$ cat config.mk
export PLATFORM = asap7
export DESIGN_NAME = micro_op_decoder_flat
export DESIGN_NICKNAME = d
export VERILOG_FILES = /design/src/rtl/micro_op_decoder_if.sv /design/src/rtl/micro_op_decoder.sv /design/src/flat_wrapper.sv
export SDC_FILE = /design/constraint.sdc
export NUM_CORES = 1
export LEC_CHECK = 0
export ABC_AREA = 1
export BUFFER_PORTS_ARGS = -buffer_cell BUFx4_ASAP7_75t_R
export CAP_MARGIN = 20
export CORE_UTILIZATION = 55
export CORNER = BC
export CTS_CLUSTER_DIAMETER = 30
export DETAILED_ROUTE_END_ITERATION = 8
export HOLD_SLACK_MARGIN = 15.0
export PLACE_DENSITY = 0.76
export SLEW_MARGIN = 5
export SYNTH_ARGS = -nofsm -noshare
export SYNTH_HDL_FRONTEND = slang
export SYNTH_SLANG_ARGS = --single-unit
$ cat constraint.sdc
# times in ps, capacitances in fF
create_clock -name clk -period 250 [get_ports clk]
set_clock_uncertainty 5 [all_clocks]
set_input_delay 37.5 -clock clk [delete_from_list [all_inputs] [get_ports clk]]
set_output_delay 37.5 -clock clk [all_outputs]
set_load 2 [all_outputs]
$ cat src/rtl/micro_op_decoder_if.sv
// -----------------------------------------------------------------------------
// micro_op_decoder_if
//   Bundle between the microsequencer and the micro-op decoder.
//   The sequencer drives the micro-op address (mir). The decoder returns the
//   stall request and every datapath/memory control strobe.
//
//   Signals:
//     mir        [5:0]  micro-op address (0 idle, 1..56 legal, 57..63 illegal)
//     stall             hold request back to the sequencer
//     bus_sel    [3:0]  bus source select
//     ld_en      [7:0]  one-hot register load (PC,AR,DR,IR,AC,RA,RB,RC)
//     pc_inc            PC increment
//     alu_op     [2:0]  ALU operation
//     z_we              Z flag write enable
//     mem_rd / mem_wr   memory read / write, held for the whole access
//     instr_done        last micro-op of an instruction
//     illegal_op        sticky illegal micro-op flag
//
//   Modports:
//     master  sequencer side (drives mir)
//     slave   decoder side (drives everything else)
// -----------------------------------------------------------------------------
interface micro_op_decoder_if;
    logic [5:0] mir;
    logic       stall;
    logic [3:0] bus_sel;
    logic [7:0] ld_en;
    logic       pc_inc;
    logic [2:0] alu_op;
    logic       z_we;
    logic       mem_rd;
    logic       mem_wr;
    logic       instr_done;
    logic       illegal_op;

    modport master (
        output mir,
        input  stall, bus_sel, ld_en, pc_inc, alu_op, z_we,
               mem_rd, mem_wr, instr_done, illegal_op
    );

    modport slave (
        input  mir,
        output stall, bus_sel, ld_en, pc_inc, alu_op, z_we,
               mem_rd, mem_wr, instr_done, illegal_op
    );
endinterface

$ cat src/rtl/micro_op_decoder.sv
// -----------------------------------------------------------------------------
// micro_op_decoder
//   Consumer end of the microsequencer. It samples the micro-op address each
//   cycle and turns it into registered datapath control strobes, one cycle
//   after the sampling edge. Memory micro-ops are stretched by MEM_LAT wait
//   cycles. During those cycles the decoder holds stall high, and the
//   sequencer holds mir.
//
//   Parameters:
//     MEM_LAT  extra wait cycles per memory micro-op (0..15), 0 = single cycle
//
//   Ports:
//     clk    system clock, rising edge
//     rst_n  asynchronous active-low reset
//     mop    micro_op_decoder_if.slave (mir in, stall + control strobes out)
//
//   Optional feature:
//     MOP_ERR_TRAP_EN  when defined, micro-op addresses 57..63 set a sticky
//                      illegal_op flag and park the decoder in HALT (stall
//                      high, all strobes low) until reset. When undefined,
//                      those addresses decode as idle and illegal_op is 0.
// -----------------------------------------------------------------------------
module micro_op_decoder #(
    parameter int unsigned MEM_LAT = 2
) (
    input  logic               clk,
    input  logic               rst_n,
    micro_op_decoder_if.slave  mop
);

    // Bus source codes
    localparam logic [3:0] BUS_NONE = 4'd0;
    localparam logic [3:0] BUS_PC   = 4'd1;
    localparam logic [3:0] BUS_DR   = 4'd2;
    localparam logic [3:0] BUS_AC   = 4'd3;
    localparam logic [3:0] BUS_RA   = 4'd4;
    localparam logic [3:0] BUS_MEM  = 4'd7;

    // One-hot load enables
    localparam logic [7:0] LD_PC = 8'h01;
    localparam logic [7:0] LD_AR = 8'h02;
    localparam logic [7:0] LD_DR = 8'h04;
    localparam logic [7:0] LD_IR = 8'h08;
    localparam logic [7:0] LD_AC = 8'h10;
    localparam logic [7:0] LD_RA = 8'h20;

    // ALU operations
    localparam logic [2:0] ALU_PASS = 3'd0;
    localparam logic [2:0] ALU_ADD  = 3'd1;
    localparam logic [2:0] ALU_SUB  = 3'd2;
    localparam logic [2:0] ALU_MUL  = 3'd3;
    localparam logic [2:0] ALU_INC  = 3'd4;
    localparam logic [2:0] ALU_CLR  = 3'd5;

    localparam logic [3:0] LAT_CNT = 4'(MEM_LAT);

    typedef struct packed {
        logic [3:0] bus_sel;
        logic [7:0] ld_en;
        logic       pc_inc;
        logic [2:0] alu_op;
        logic       z_we;
        logic       mem_rd;
        logic       mem_wr;
        logic       instr_done;
    } ctrl_t;

    typedef enum logic [1:0] {
        ST_RUN      = 2'd0,
        ST_MEM_WAIT = 2'd1,
        ST_HALT     = 2'd2
    } state_t;

    state_t     state_q;
    logic [3:0] cnt_q;
    logic       stall_q;
    ctrl_t      ctrl_q;     // strobes presented to the datapath
    ctrl_t      held_q;     // full decode of the memory op in flight
    ctrl_t      dec_d;      // combinational decode of mir
    ctrl_t      dec_wait;   // decode with the end-of-access strobes masked
    logic       dec_is_mem;

    // Index (0..2) of RA/RB/RC selects consecutive bus codes and load bits.
    function automatic logic [3:0] rx_bus(input logic [1:0] idx);
        return BUS_RA + {2'b00, idx};
    endfunction

    function automatic logic [7:0] rx_ld(input logic [1:0] idx);
        return LD_RA << idx;
    endfunction

    always_comb begin
        dec_d = '0;
        case (mop.mir) inside
            6'd1, 6'd4, 6'd8, 6'd12, 6'd14, 6'd16, 6'd52: begin
                dec_d.bus_sel = BUS_PC;  dec_d.ld_en = LD_AR;
            end
            6'd2, 6'd5, 6'd9: begin
                dec_d.bus_sel = BUS_MEM; dec_d.ld_en = LD_DR;
                dec_d.pc_inc  = 1'b1;    dec_d.mem_rd = 1'b1;
            end
            6'd3: begin
                dec_d.bus_sel = BUS_DR;  dec_d.ld_en = LD_IR;
            end
            6'd6, 6'd10: begin
                dec_d.bus_sel = BUS_DR;  dec_d.ld_en = LD_AR;
            end
            6'd7: begin
                dec_d.bus_sel = BUS_MEM; dec_d.ld_en = LD_AC; dec_d.mem_rd = 1'b1;
            end
            6'd11: begin
                dec_d.bus_sel = BUS_AC;  dec_d.mem_wr = 1'b1;
            end
            6'd13, 6'd15, 6'd17: begin
                dec_d.bus_sel = BUS_MEM;
                dec_d.ld_en   = rx_ld(2'((mop.mir - 6'd13) >> 1));
                dec_d.pc_inc  = 1'b1;    dec_d.mem_rd = 1'b1;
            end
            6'd18, 6'd27: begin
                dec_d.bus_sel = rx_bus(2'd0); dec_d.ld_en = LD_AR;
            end
            6'd21, 6'd30: begin
                dec_d.bus_sel = rx_bus(2'd1); dec_d.ld_en = LD_AR;
            end
            6'd24, 6'd33: begin
                dec_d.bus_sel = rx_bus(2'd2); dec_d.ld_en = LD_AR;
            end
            6'd19, 6'd22, 6'd25: begin
                dec_d.bus_sel = BUS_MEM; dec_d.ld_en = LD_DR; dec_d.mem_rd = 1'b1;
            end
            6'd20, 6'd23, 6'd26: begin
                dec_d.bus_sel = BUS_DR;  dec_d.ld_en = LD_AC;
            end
            6'd28, 6'd31, 6'd34: begin
                dec_d.bus_sel = BUS_AC;  dec_d.ld_en = LD_DR;
            end
            6'd29, 6'd32, 6'd35: begin
                dec_d.bus_sel = BUS_DR;  dec_d.mem_wr = 1'b1;
            end
            [6'd36:6'd38]: begin
                dec_d.bus_sel = BUS_AC;
                dec_d.ld_en   = rx_ld(2'(mop.mir - 6'd36));
                dec_d.alu_op  = ALU_PASS;
            end
            [6'd39:6'd41]: begin
                dec_d.bus_sel = rx_bus(2'(mop.mir - 6'd39));
                dec_d.ld_en   = LD_AC; dec_d.alu_op = ALU_ADD; dec_d.z_we = 1'b1;
            end
            [6'd42:6'd44]: begin
                // Rx <= Rx + 1: the register is both the source and the destination.
                dec_d.bus_sel = rx_bus(2'(mop.mir - 6'd42));
                dec_d.ld_en   = rx_ld(2'(mop.mir - 6'd42));
                dec_d.alu_op  = ALU_INC; dec_d.z_we = 1'b1;
            end
            [6'd45:6'd47]: begin
                dec_d.bus_sel = rx_bus(2'(mop.mir - 6'd45));
                dec_d.ld_en   = LD_AC; dec_d.alu_op = ALU_SUB; dec_d.z_we = 1'b1;
            end
            6'd48: begin
                dec_d.bus_sel = BUS_AC;  dec_d.ld_en = LD_AC;
                dec_d.alu_op  = ALU_INC; dec_d.z_we  = 1'b1;
            end
            [6'd49:6'd51]: begin
                dec_d.bus_sel = rx_bus(2'(mop.mir - 6'd49));
                dec_d.ld_en   = LD_AC; dec_d.alu_op = ALU_MUL; dec_d.z_we = 1'b1;
            end
            6'd53: begin
                dec_d.bus_sel = BUS_MEM; dec_d.ld_en = LD_PC; dec_d.mem_rd = 1'b1;
            end
            6'd54: begin
                dec_d.pc_inc = 1'b1;
            end
            6'd55: begin
                dec_d.bus_sel = BUS_NONE; dec_d.ld_en = LD_AC;
                dec_d.alu_op  = ALU_CLR;  dec_d.z_we  = 1'b1;
            end
            default: ;  // 0, 56 and 57..63 drive no strobes
        endcase

        dec_d.instr_done = mop.mir inside {6'd7, 6'd11, 6'd13, 6'd15, 6'd17, 6'd20,
                                           6'd23, 6'd26, 6'd29, 6'd32, 6'd35,
                                           [6'd36:6'd51], [6'd53:6'd56]};

        // While the access is pending, only the bus and memory strobes are visible.
        // The load, increment and done strobes are held back for the final cycle.
        dec_wait            = dec_d;
        dec_wait.ld_en      = '0;
        dec_wait.pc_inc     = 1'b0;
        dec_wait.instr_done = 1'b0;
    end

    assign dec_is_mem = dec_d.mem_rd | dec_d.mem_wr;

`ifdef MOP_ERR_TRAP_EN
    logic illegal_q;
`endif

    always_ff @(posedge clk or negedge rst_n) begin
        if (!rst_n) begin
            state_q <= ST_RUN;
            cnt_q   <= '0;
            stall_q <= 1'b0;
            ctrl_q  <= '0;
            held_q  <= '0;
`ifdef MOP_ERR_TRAP_EN
            illegal_q <= 1'b0;
`endif
        end else begin
            case (state_q)
                ST_RUN: begin
`ifdef MOP_ERR_TRAP_EN
                    if (mop.mir >= 6'd57) begin
                        state_q   <= ST_HALT;
                        illegal_q <= 1'b1;
                        stall_q   <= 1'b1;
                        ctrl_q    <= '0;
                    end else
`endif
                    if (dec_is_mem && (MEM_LAT != 0)) begin
                        state_q <= ST_MEM_WAIT;
                        cnt_q   <= LAT_CNT;
                        stall_q <= 1'b1;
                        ctrl_q  <= dec_wait;
                        held_q  <= dec_d;
                    end else begin
                        stall_q <= 1'b0;
                        ctrl_q  <= dec_d;
                    end
                end
                ST_MEM_WAIT: begin
                    // mir is ignored here. The sequencer holds it while stall is high.
                    if (cnt_q == 4'd1) begin
                        state_q <= ST_RUN;
                        cnt_q   <= '0;
                        stall_q <= 1'b0;
                        ctrl_q  <= held_q;
                    end else begin
                        cnt_q <= cnt_q - 4'd1;
                    end
                end
                ST_HALT: begin
                    stall_q <= 1'b1;
                    ctrl_q  <= '0;
                end
                default: begin
                    state_q <= ST_RUN;
                    stall_q <= 1'b0;
                    ctrl_q  <= '0;
                end
            endcase
        end
    end

    assign mop.stall      = stall_q;
    assign mop.bus_sel    = ctrl_q.bus_sel;
    assign mop.ld_en      = ctrl_q.ld_en;
    assign mop.pc_inc     = ctrl_q.pc_inc;
    assign mop.alu_op     = ctrl_q.alu_op;
    assign mop.z_we       = ctrl_q.z_we;
    assign mop.mem_rd     = ctrl_q.mem_rd;
    assign mop.mem_wr     = ctrl_q.mem_wr;
    assign mop.instr_done = ctrl_q.instr_done;
`ifdef MOP_ERR_TRAP_EN
    assign mop.illegal_op = illegal_q;
`else
    assign mop.illegal_op = 1'b0;
`endif

endmodule
$ cat src/flat_wrapper.sv
// flat-port wrapper written by rule: the top's interface ports become plain ports
module micro_op_decoder_flat 
#(
    parameter int unsigned MEM_LAT = 2
)
  (clk, rst_n, mop_mir, mop_stall, mop_bus_sel, mop_ld_en, mop_pc_inc, mop_alu_op, mop_z_we, mop_mem_rd, mop_mem_wr, mop_instr_done, mop_illegal_op);
  micro_op_decoder_if mop_i ();
  input  logic clk;
  input  logic rst_n;
  input wire logic [$bits(mop_i.mir)-1:0] mop_mir;
  output wire logic [$bits(mop_i.stall)-1:0] mop_stall;
  output wire logic [$bits(mop_i.bus_sel)-1:0] mop_bus_sel;
  output wire logic [$bits(mop_i.ld_en)-1:0] mop_ld_en;
  output wire logic [$bits(mop_i.pc_inc)-1:0] mop_pc_inc;
  output wire logic [$bits(mop_i.alu_op)-1:0] mop_alu_op;
  output wire logic [$bits(mop_i.z_we)-1:0] mop_z_we;
  output wire logic [$bits(mop_i.mem_rd)-1:0] mop_mem_rd;
  output wire logic [$bits(mop_i.mem_wr)-1:0] mop_mem_wr;
  output wire logic [$bits(mop_i.instr_done)-1:0] mop_instr_done;
  output wire logic [$bits(mop_i.illegal_op)-1:0] mop_illegal_op;
  assign mop_i.mir = mop_mir;
  assign mop_stall = mop_i.stall;
  assign mop_bus_sel = mop_i.bus_sel;
  assign mop_ld_en = mop_i.ld_en;
  assign mop_pc_inc = mop_i.pc_inc;
  assign mop_alu_op = mop_i.alu_op;
  assign mop_z_we = mop_i.z_we;
  assign mop_mem_rd = mop_i.mem_rd;
  assign mop_mem_wr = mop_i.mem_wr;
  assign mop_instr_done = mop_i.instr_done;
  assign mop_illegal_op = mop_i.illegal_op;
  micro_op_decoder #(.MEM_LAT(MEM_LAT)) u_core (.clk(clk), .rst_n(rst_n), .mop(mop_i));
endmodule
==> results.md, run 1 <==
- Dpl cell area: roughly 54 µm²
- Arr. time, crit path: between 200 and 250 ps
- Overall Global Routing Usage: under 10%
- Initial Utilization: a little under three fifths
- Outcome: complete, no violations
- Placed insts: 508
- Drt first pass iters: 3
- Synth unique cells: 36
- #FFs+latches synth: 44
- Layout Cells excl Fill: about 520
- Clk slew on worst S/H paths: ~31 ps
- Final setup vio count: 0
- Via density per instance: about 6.4
- Synth top area cells: DFFASRHQNx1 (35%), NOR2x1 (8.2%), NAND2x1 (7.7%)
- CP Class: reg -> reg
- Max_cap viols: 0
- First-pass GRT wire length: about 1.5 mm
- CTS H-Tree Depth: 2
- FMAX: about 4800 MHz
- Largest net degree at the start of global routing: 38
- CTS tree: done
- # port buffers: 27
- Worst-skew pair later-pin latency: 40 ps
- Sink Count: 44
- Grt total ovfl: 0
- Chip width: approximately 11 µm
- Final Hold Viols: 0
- Per-cell routed wire length: about 1.7 µm
- RSZ-0062 raised after global routing: false
- Sequential area share after synthesis: a little over a third
- Layout Utilization: 64.2%
- CORE AREA: approximately 85 µm²
- Maximum vdd ir drop: 0.00631 V
- HP Class: in -> async
- Cell family with most CP delay: simple AND/OR/NAND/NOR gates
- Crit path max fanout: 11
- Critical Path RT: 274 ps
- DRC errors left: 0
- Yosys top cell by area: DFFASRHQNx1
- Startpoint types: flip-flop
- Die area: approximately 130 µm²
- Cell repeated most along the worst path: INVx1
- RD Place Congestion: roughly 0.56
- Die H: about 11 µm
- Diode count: 0
- Mapped Cells: ~370
- Synth warnings: 1
- Num ports: 30
- Fin Setup TNS: 0 ps
- CTS Buf Count: 5
- Critical Path, Cell by Cell: INVx1, AND4x1, NOR2x1, INVx1, AO21x1
- Post-Syn Area: 47.9 µm²
- Post-layout min period: approximately 210 ps
- PD cells: between 20000 and 25000 nW/µm²
- Final instance area: between 50 and 60 µm²
- Max-slew headroom: about three quarters
- Levels on crit path: 5
- Net count, final: 458
- Post-route ant nets: 0
- Max stage delay on crit path: around 46 ps
- Crit. End Element: flip-flop
- Yosys top cell area share: about a third
- Vias after detailed routing: 3347
- Buffers and inverters on the worst path: 2
- Slew Limit Fails: 0
- Fin crit share: 83.3%
- Hpwl dp: a little over 700 µm
- DR iter-0 viols: 43
- Post-CTS Setup Repair Bufs: 0
- Syn avg cell area: roughly 0.13 µm²
- Row cnt: 34
- R2R depth: 5
- CTS Root Cell: BUFx2
- Layout cell share with drive strength beyond 1: between 20% and 30%
- Vias in the first global route: between 3000 and 4000
- Layout area overhead: 14.4%
- Longest Clk Path Bufs: 2
- Worst Tran Pin Value: between 80 and 90 ps
- Crit-path slowest cell: DFFASRHQNx1
- Worst R2R Setup Slack: 42 ps
- Leakage dissipation: between 20 and 30 nW
- Final WL: ~870 µm
- Post-route total power: roughly 1.3 mW
metrics by stage:
stage / hold WS [ps] / worst slack [ps]
after floorplan: 15.6 / 29.3
after global placement: 32.3 / 14.5
after detailed placement: 32.1 / 12.2
after CTS: 22.2 / 43.0
after global routing: 21.0 / 35.4
final: 19.0 / 41.8
power by group:
part / leakage, nW / switching [mW] / internal [mW]
registers: 4.88 / 0.0583 / 0.363
logic: 23.3 / 0.379 / 0.303
clock network: 0.538 / 0.0879 / 0.0617
cell type report:
type                    instances  area (µm²)
tie cells                      46        2.01
inverters                      62        3.05
well taps                      68        1.98
clock inverters                 1      0.0729
multi-input cells             246        26.0
repair buffers                 45        4.29
flip-flops and latches         44        16.7
fillers                       475        30.5
clock buffers                   7       0.671
worst reg2reg max path, delay by kind of cell, from the launching register on:
| family | cells | stage delay, ps |
|---|---|---|
| flip-flops | 1 | 46 |
| AO/OA/AOI/OAI | 1 | 21 |
| AND/OR/NAND/NOR | 2 | 62 |
| buffers and inverters | 2 | 63 |
sequential cells by signal, indices dropped and copies added (netlist names):
| name | cells |
|---|---|
| u_core.cnt_q | 4 |
| u_core.held_q | 19 |
| u_core.mop.alu_op | 3 |
| u_core.mop.bus_sel | 3 |
| u_core.mop.instr_done | 1 |
| u_core.mop.ld_en | 8 |
| u_core.mop.mem_rd | 1 |
| u_core.mop.mem_wr | 1 |
| u_core.mop.pc_inc | 1 |
| u_core.mop.stall | 1 |
| u_core.mop.z_we | 1 |
| u_core.state_q | 1 |
kinds of logic after synthesis:
family | count (synthesis) | synth area share, %
buffers and inverters | 79 | 10.7
XOR/XNOR | 2 | 0.670
other | 2 | 0.183
flip-flops | 44 | 34.8
AND/OR/NAND/NOR | 156 | 33.6
AO/OA/AOI/OAI | 88 | 20.0
cell usage in the layout (no fill, tap or decap), types with 3 or more instances in the layout:
master | Yosys | layout
AND2x2 | 11 | 11
AND3x1 | 18 | 18
AO21x1 | 31 | 31
AO221x1 | 3 | 3
AO32x1 | 3 | 3
AOI21x1 | 7 | 7
AOI22x1 | 4 | 4
BUFx2 | 9 | 9
BUFx3 | 0 | 15
BUFx4 | 0 | 27
DFFASRHQNx1 | 44 | 44
INVx1 | 50 | 50
INVx2 | 6 | 6
INVx3 | 5 | 6
NAND2x1 | 42 | 42
NAND2x2 | 7 | 7
NAND3x1 | 12 | 12
NOR2x1 | 45 | 45
NOR2x2 | 9 | 9
NOR3x1 | 4 | 4
OA211x2 | 4 | 4
OAI21x1 | 30 | 30
TIEHIx1 | 1 | 44
repair_timing:
action	CTS	global route
hold endpoints to repair	44	0
gates resized for setup	0	0
hold buffers	3	0
path summary, 6_finish.rpt:
kind	start	to
setup / recovery	u_core.cnt_q[0]	u_core.mop.mem_wr
hold / removal	rst_n	u_core.mop.z_we
min in group clk	u_core.held_q[17]	u_core.held_q[17]
setup reg to reg	u_core.cnt_q[0]	u_core.mop.mem_wr
hold reg to reg	u_core.held_q[17]	u_core.held_q[17]
max in group asynchronous	rst_n	u_core.held_q[2]
cells in the mapped netlist (all sizes together):
cell type  number
BUF            17
OR3             2
OAI22           2
AO221           3
TIELO           1
NOR3            4
OAI21          30
OR4             1
XOR2            2
OA211           4
DFFASRHQN      44
NAND3          13
INV            62
AO32            3
AOI22           4
AND4            1
AO21           32
AND2           13
OR2             1
AO22            1
NOR2           54
AOI21           7
NAND2          49
AND3           18
TIEHI           1
OA21            2
layer usage:
metal  track usage (%)  wire (µm)  vias up  share of wire [%]
M1                   -          -     1294                  -
M2                21.2        327     1836                 38
M3                18.8        449      194                 52
M4                1.35         74       23                8.5
M5                1.73         19        0                2.2
M6                   0          0        0                  0
M7                   0          0        -                  0
Power figures use the tool's default switching activity.
==> run 2: changes to the inputs <==
--- a/config.mk
+++ b/config.mk
@@ -5,7 +5,7 @@
 export SDC_FILE = /design/constraint.sdc
 export NUM_CORES = 1
 export LEC_CHECK = 0
-export ABC_AREA = 1
+export ABC_AREA = 0
 export BUFFER_PORTS_ARGS = -buffer_cell BUFx4_ASAP7_75t_R
 export CAP_MARGIN = 20
 export CORE_UTILIZATION = 55
==> constraint.sdc (replaced) <==
# times in ps, capacitances in fF
create_clock -name clk -period 220 [get_ports clk]
set_clock_uncertainty 5 [all_clocks]
set_input_delay 33 -clock clk [delete_from_list [all_inputs] [get_ports clk]]
set_output_delay 33 -clock clk [all_outputs]
set_load 2 [all_outputs]
==> run 2 against run 1 <==
Clock power increased by 12%. Combinational power increased by 10%. Final area increased by 3.7%. Total power increased by 14%. Critical path depth increased by 1. Routed wire length increased by 23%. Worst hold slack got worse by 1.5 ps.
==> results.md, run 2 <==
- DR iter-0 viols: 218 (+410%)
- Crit path max fanout: 19 (+8)
- M4 wire len: 128 µm (+73%)
- CTS Root Cell: BUFx2
- Diode count: 0 (unchanged)
- Fraction of registers with async set/reset: 100% (unchanged)
- First-pass GRT wire length: 1.74 mm (+19%)
- Hpwl dp: 788 µm (+11%)
- Longest Clk Path Bufs: 2 (unchanged)
- Worst-skew pair later-pin latency: 40 ps (about the same)
- Max FFs per register: 19 (unchanged)
- CORE AREA: 84.8 µm² (-0.58%)
- Leakage dissipation: 31.2 nW (+8.6%)
- Layout area overhead: 19.7%
- Row cnt: 34 (unchanged)
- Critical Path, Cell by Cell: INVx1, AND4x1, BUFx6f, NAND2x1, OA211x2, AO21x1
- Post-CTS Setup Repair Bufs: 0 (unchanged)
- Arr. time, crit path: 239 ps (+7 ps)
- RSZ-0062 raised after global routing: false
- Initial Utilization: 56.0% (-0.15 points)
- Num ports: 30 (unchanged)
- Final WL: 1.07 mm (+23%)
- # port buffers: 27 (unchanged)
- Synth unique cells: 33 (-8.3%)
- Max stage delay on crit path: 56 ps (+10 ps)
- Fin Setup TNS: 0 ps (unchanged)
- Most flop-heavy register: u_core.held_q
- Most frequent cells in the layout: AO21x1 (45), DFFASRHQNx1 (44), TIEHIx1 (44)
- Max_cap viols: 0 (unchanged)
- Dpl cell area: 55.8 µm² (+3.7%)
- RD Place Congestion: 0.599 (+7.6%)
- Die H: 11.3 µm (-0.35%)
- Post-route ant nets: 0 (unchanged)
- Fin crit share: 93.2% (+9.9 points)
- Clock Power Share: 11.8% (about the same)
- R2R depth: 6 (+1)
- Slew Limit Fails: 0 (unchanged)
- Vias in the first global route: 3511 (+12%)
- Routed length on M2: 366 µm (+12%)
- Final setup vio count: 0 (unchanged)
- Startpoint types: flip-flop
- Seq pwr share: 35.3% (+1.6 points)
- Yosys top cell by area: DFFASRHQNx1
- DRC errors left: 0 (unchanged)
- #FFs+latches synth: 44 (unchanged)
- Synth warnings: 1 (unchanged)
- Maximum vdd ir drop: 0.00976 V (+55%)
- Pint: 0.882 mW (+21%)
- Psw: 0.541 mW (+3.2%)
- Worst r2r src: u_core.cnt_q[0]
- CTS H-Tree Depth: 2 (unchanged)
- Synth Flop Type: DFFASRHQNx1
- Per-cell routed wire length: 2.01 µm (+20%)
- Cell family with most CP delay: flip-flops
- Critical Path RT: 253 ps (-20 ps)
- Final instance area: 56.8 µm² (+3.7%)
- Via density per instance: 7.50 (+16%)
- Post-Syn Area: 47.5 µm² (-0.85%)
- Buffers and inverters on the worst path: 2 (unchanged)
- Syn avg cell area: 0.125 µm² (-2.9%)
- Synth top area cells: DFFASRHQNx1 (35%), AO21x1 (8.3%), AND2x2 (6.6%)
- Commonest cells post-synth: AO21x1 (45), DFFASRHQNx1 (44), INVx1 (41)
- Yosys top cell area share: 35.1% (+0.30 points)
- Layout cell share with drive strength beyond 1: 33.4% (+10 points)
- Layout Cells excl Fill: 535 (+3.1%)
- Net count, final: 474 (+3.5%)
- Worst Tran Pin Value: 135 ps (+53.4 ps)
- PD cells: 25100 nW/µm² (+9.5%)
- FMAX: 4880 MHz (+1.5%)
- Placed insts: 523 (+3.0%)
- Max-slew headroom: 57.8% (-17 points)
- Grt total ovfl: 0 (unchanged)
- Die area: 127 µm² (-0.70%)
- M3 routed WL: 548 µm (+22%)
- CTS tree: done
- Logic pwr share: 52.9% (-1.5 points)
- Mapped Cells: 379 (+2.2%)
- Worst R2R Setup Slack: 15 ps (-27 ps)
- Clk slew on worst S/H paths: 29 ps (-2 ps)
- Outcome: complete, no violations
- HP Class: in -> async
- Final Hold Viols: 0 (unchanged)
- Most frequent cell after synthesis: AO21x1
- Crit. End Element: flip-flop
- Sequential area share after synthesis: 35.1% (+0.30 points)
- Overall Global Routing Usage: 10.6% (+1.7 points)
- Chip width: 11.3 µm (-0.35%)
- Largest net degree at the start of global routing: 37 (-2.6%)
- Commonest non-fill, non-tap cell in the layout: AO21x1
- CTS Buf Count: 5 (unchanged)
- Crit-path slowest cell: DFFASRHQNx1
- Vias after detailed routing: 4011 (+20%)
- Sw Share: 38.0% (-3.9 points)
- Post-layout min period: 205 ps (-3.13 ps)
- CP Class: reg -> reg
- Drt first pass iters: 4 (+1)
- Sink Count: 44 (unchanged)
- Reg-to-reg endpoint: u_core.mop.ld_en[4]
run 2: cell count changes in the layout (fill, tap and decap cells not counted), sizes merged, moves of 19 or more:
cell | before | now
NOR2 | 54 | 9
BUF | 52 | 78
AND2 | 13 | 36
OAI21 | 30 | 8
INV | 63 | 42
AO32 | 3 | 22
run 2: worst max-delay path by stage:
stage                          from  slack [ps]                  end  depth (start not counted)
finish              u_core.cnt_q[0]          15  u_core.mop.ld_en[4]                          6
CTS                 u_core.cnt_q[0]          17  u_core.mop.ld_en[4]                          6
global route        u_core.cnt_q[0]          10  u_core.mop.ld_en[4]                          6
floorplan                mop_mir[0]           7    u_core.held_q[12]                          8
global placement         mop_mir[3]           3    u_core.held_q[12]                          8
detailed placement       mop_mir[3]           1    u_core.held_q[12]                          8
run 2: worst min-delay path: stages:
cell	delay (ps)
BUFx2	10
BUFx2	11
BUFx2	11
BUFx4	21
run 2: power by group through the flow:
stage          logic (mW)  registers (mW)  clock network, mW
6_report            0.753           0.502              0.168
3_5_place_dp        0.747           0.510                  0
3_3_place_gp        0.741           0.508                  0
5_1_grt             0.784           0.509              0.176
4_1_cts             0.750           0.502              0.168
2_1_floorplan       0.570           0.496                  0
run 2: routing by layer:
layer  up-vias  share of wire [%]  track usage, %
M1        1459                  -               -
M2        2151                 34            25.2
M3         374                 51            22.0
M4          27                 12            1.91
M5           0                2.7            2.21
M6           0                  0               0
M7           -                  0               0
run 2: cell families after synthesis:
| logic type | synth area share [%] |
|---|---|
| AOI/OAI and AO/OA | 30.0 |
| DFF | 35.1 |
| buffers and inverters | 9.55 |
| xor gates and xnor gates | 2.06 |
| other | 0.184 |
| and+or+nand+nor | 23.0 |
run 2: metrics by stage:
stage	hold WS [ps]	utilization (%)	total power, mW	worst slack, ps
after floorplan	11.1	-	1.07	7.31
after global placement	31.9	65.8	1.25	3.46
after detailed placement	32.3	65.8	1.26	1.22
after CTS	18.0	67.0	1.42	17.1
after global routing	16.8	67.0	1.47	9.74
final	17.5	67.0	1.42	14.9
run 2: timing repair:
action	CTS	global route
gates resized for setup	0	0
hold buffers	4	0
endpoints found under the hold margin	44	0
setup endpoints to repair	0	0
run 2: cell type report:
class,instances,area [µm²]
inverter,41,1.79
tap,68,1.98
multi-input combinational,257,26.2
sequential,44,16.7
tie,46,2.01
fill,507,28.0
clock buffer,7,0.671
timing repair buffer,71,7.42
clock inverter,1,0.0729
==> run 3: changes to the inputs <==
--- a/config.mk
+++ b/config.mk
@@ -8,6 +8,7 @@
 export ABC_AREA = 0
 export BUFFER_PORTS_ARGS = -buffer_cell BUFx4_ASAP7_75t_R
 export CAP_MARGIN = 20
+export CORE_MARGIN = 2.5
 export CORE_UTILIZATION = 55
 export CORNER = BC
 export CTS_CLUSTER_DIAMETER = 30
==> run 3 against run 2 <==
First-iteration DRC count fell by 53%. Global-route usage shrank 4.3 points. Non-clock buffer count grew 10. Register-to-register slack better by 2 ps. Sequential power fell by 1%.
==> results.md, run 3 (synthesis results as in run 2) <==
- Worst Tran Pin Value: 144 ps (+8.94 ps)
- Max_cap viols: 0 (unchanged)
- Commonest non-fill, non-tap cell in the layout: AO21x1
- Post-CTS resize count: 0 (unchanged)
- Worst r2r src: u_core.cnt_q[1]
- Layout area overhead: 21.0%
- RSZ-0062 raised after global routing: false
- Most frequent cells in the layout: AO21x1 (45), DFFASRHQNx1 (44), TIEHIx1 (44)
- Largest net degree at the start of global routing: 45 (+22%)
- Per-cell routed wire length: 2.05 µm (+2.2%)
- Slew Limit Fails: 0 (unchanged)
- Critical Path RT: 244 ps (-10 ps)
- Grt total ovfl: 0 (unchanged)
- Hpwl dp: 829 µm (+5.2%)
- Net count, final: 484 (+2.1%)
- Fin crit share: 92.2% (-1.0 points)
- CTS H-Tree Depth: 2 (unchanged)
- Levels on crit path: 6 (unchanged)
- Critical path capture point: u_core.mop.alu_op[2]
- Overall Global Routing Usage: 6.30% (-4.3 points)
- Final Hold Viols: 0 (unchanged)
- DRC errors left: 0 (unchanged)
- Sink Count: 44 (unchanged)
- Crit. End Element: flip-flop
- CTS tree: done
- First-pass GRT wire length: 1.75 mm (+0.58%)
- Clk slew on worst S/H paths: 34 ps (+5 ps)
- Crit path max fanout: 16 (-3)
- Die area: 204 µm² (+60%)
- Row cnt: 33 (-2.9%)
- Outcome: complete, no violations
- Final setup vio count: 0 (unchanged)
- # port buffers: 27 (unchanged)
- Post-layout min period: 203 ps (-2.31 ps)
- Most flop-heavy register: u_core.held_q
- Worst R2R Setup Slack: 17 ps (+2 ps)
- Chip width: 14.3 µm (+27%)
- Leakage dissipation: 31.9 nW (+2.1%)
- DR iter-0 viols: 102 (-53%)
- Launch point of the worst path: u_core.cnt_q[1]
- Die H: 14.3 µm (+27%)
- Reg-to-reg endpoint: u_core.mop.alu_op[2]
- Buffers and inverters on the worst path: 2 (unchanged)
- Post-route ant nets: 0 (unchanged)
- Layout Cells excl Fill: 543 (+1.5%)
- R2R depth: 6 (unchanged)
- Cell family with most CP delay: flip-flops
- Longest Clk Path Bufs: 2 (unchanged)
- Vias after detailed routing: 3932 (-2.0%)
- CTS Buf Count: 5 (unchanged)
- Initial Utilization: 57.7% (+1.7 points)
- CTS Hold Bufs: 2 (-2)
- Final WL: 1.11 mm (+3.7%)
- HP Class: in -> reg
- Max stage delay on crit path: 57 ps (about the same)
- Critical Path, Cell by Cell: INVx1, OR4x1, BUFx3, AND2x2, AO21x1, OAI22x1
- CORE AREA: 82.3 µm² (-2.9%)
- Via density per instance: 7.24 (-3.4%)
- Diode count: 0 (unchanged)
- RD Place Congestion: 0.548 (-8.5%)
- FMAX: 4930 MHz (+1.1%)
- Fin Setup TNS: 0 ps (unchanged)
- Arr. time, crit path: 227 ps (-12 ps)
- Max FFs per register: 19 (unchanged)
- Placed insts: 533 (+1.9%)
- Drt first pass iters: 4 (unchanged)
- CTS Root Cell: BUFx2
- Max-slew headroom: 55.0% (-2.8 points)
- Worst-skew pair later-pin latency: 43 ps (+2 ps)
- Num ports: 30 (unchanged)
- Startpoint types: flip-flop
- Post-CTS Setup Repair Bufs: 0 (unchanged)
- Layout cell share with drive strength beyond 1: 34.8% (+1.4 points)
- PD cells: 24600 nW/µm² (-1.9%)
- Crit-path slowest cell: DFFASRHQNx1
- CP Class: reg -> reg
- Maximum vdd ir drop: 0.00751 V (-23%)
- Vias in the first global route: 3454 (-1.6%)
## run 3: cell types whose count changed in the layout (fill, tap and decap cells not counted)
cell / delta
BUFx3: +14
BUFx2: -3
BUFx6f: -2
INVx4: +2
BUFx12: -1
INVx3: -1
INVx5: +1
## run 3: metal layers
layer	part of all wire, %	global-route usage [%]	wire length, µm
M2	38	15.1	418
M3	49	12.4	541
M4	12	1.82	136
M5	1.4	0.965	16
M6	0	0	0
M7	0	0	0
## run 3: final cells by class
class | instances | area [µm²]
Multi-Input combinational cell | 257 | 26.2
Sequential cell | 44 | 16.7
Clock buffer | 5 | 0.365
Inverter | 41 | 1.79
Fill cell | 476 | 24.8
Timing Repair Buffer | 81 | 8.21
Tie cell | 46 | 2.01
Clock inverter | 3 | 0.277
Tap cell | 66 | 1.92
## run 3: stage by stage
stage	hold WS [ps]	total power, mW	instance area [µm²]	worst slack [ps]	util (%)
CTS	29.5	1.42	57.4	18.1	69.8
detailed placement	31.7	1.27	56.6	0.205	68.8
finish	31.0	1.41	57.4	17.2	69.8
global route	30.3	1.46	57.4	10.1	69.8
floorplan	11.1	1.07	49.4	7.31	-
global placement	31.4	1.26	56.6	1.95	68.8
## run 3: power by group
| part | internal [mW] | switching (mW) |
|---|---|---|
| clock network | 0.0418 | 0.112 |
| registers | 0.418 | 0.0771 |
| logic | 0.398 | 0.364 |
| total | 0.858 | 0.553 |
## run 3: worst register-to-register path, stage delays in order (launching register included)
cell,delay [ps]
DFFASRHQNx1,57
INVx1,15
OR4x1,31
BUFx3,26
AND2x2,26
AO21x1,17
OAI22x1,11
## run 3: worst min path at each step
stage / startpoint / to / slack (ps) / depth (start not counted)
finish: mop_mir[1] / u_core.mop.alu_op[2] / 31 / 4
global route: mop_mir[2] / u_core.mop.ld_en[7] / 30 / 4
CTS: mop_mir[1] / u_core.mop.alu_op[2] / 29 / 4
detailed placement: u_core.held_q[17] / u_core.held_q[17] / 32 / 1
global placement: u_core.held_q[17] / u_core.held_q[17] / 31 / 1
floorplan: rst_n / u_core.cnt_q[0] / 11 / 0
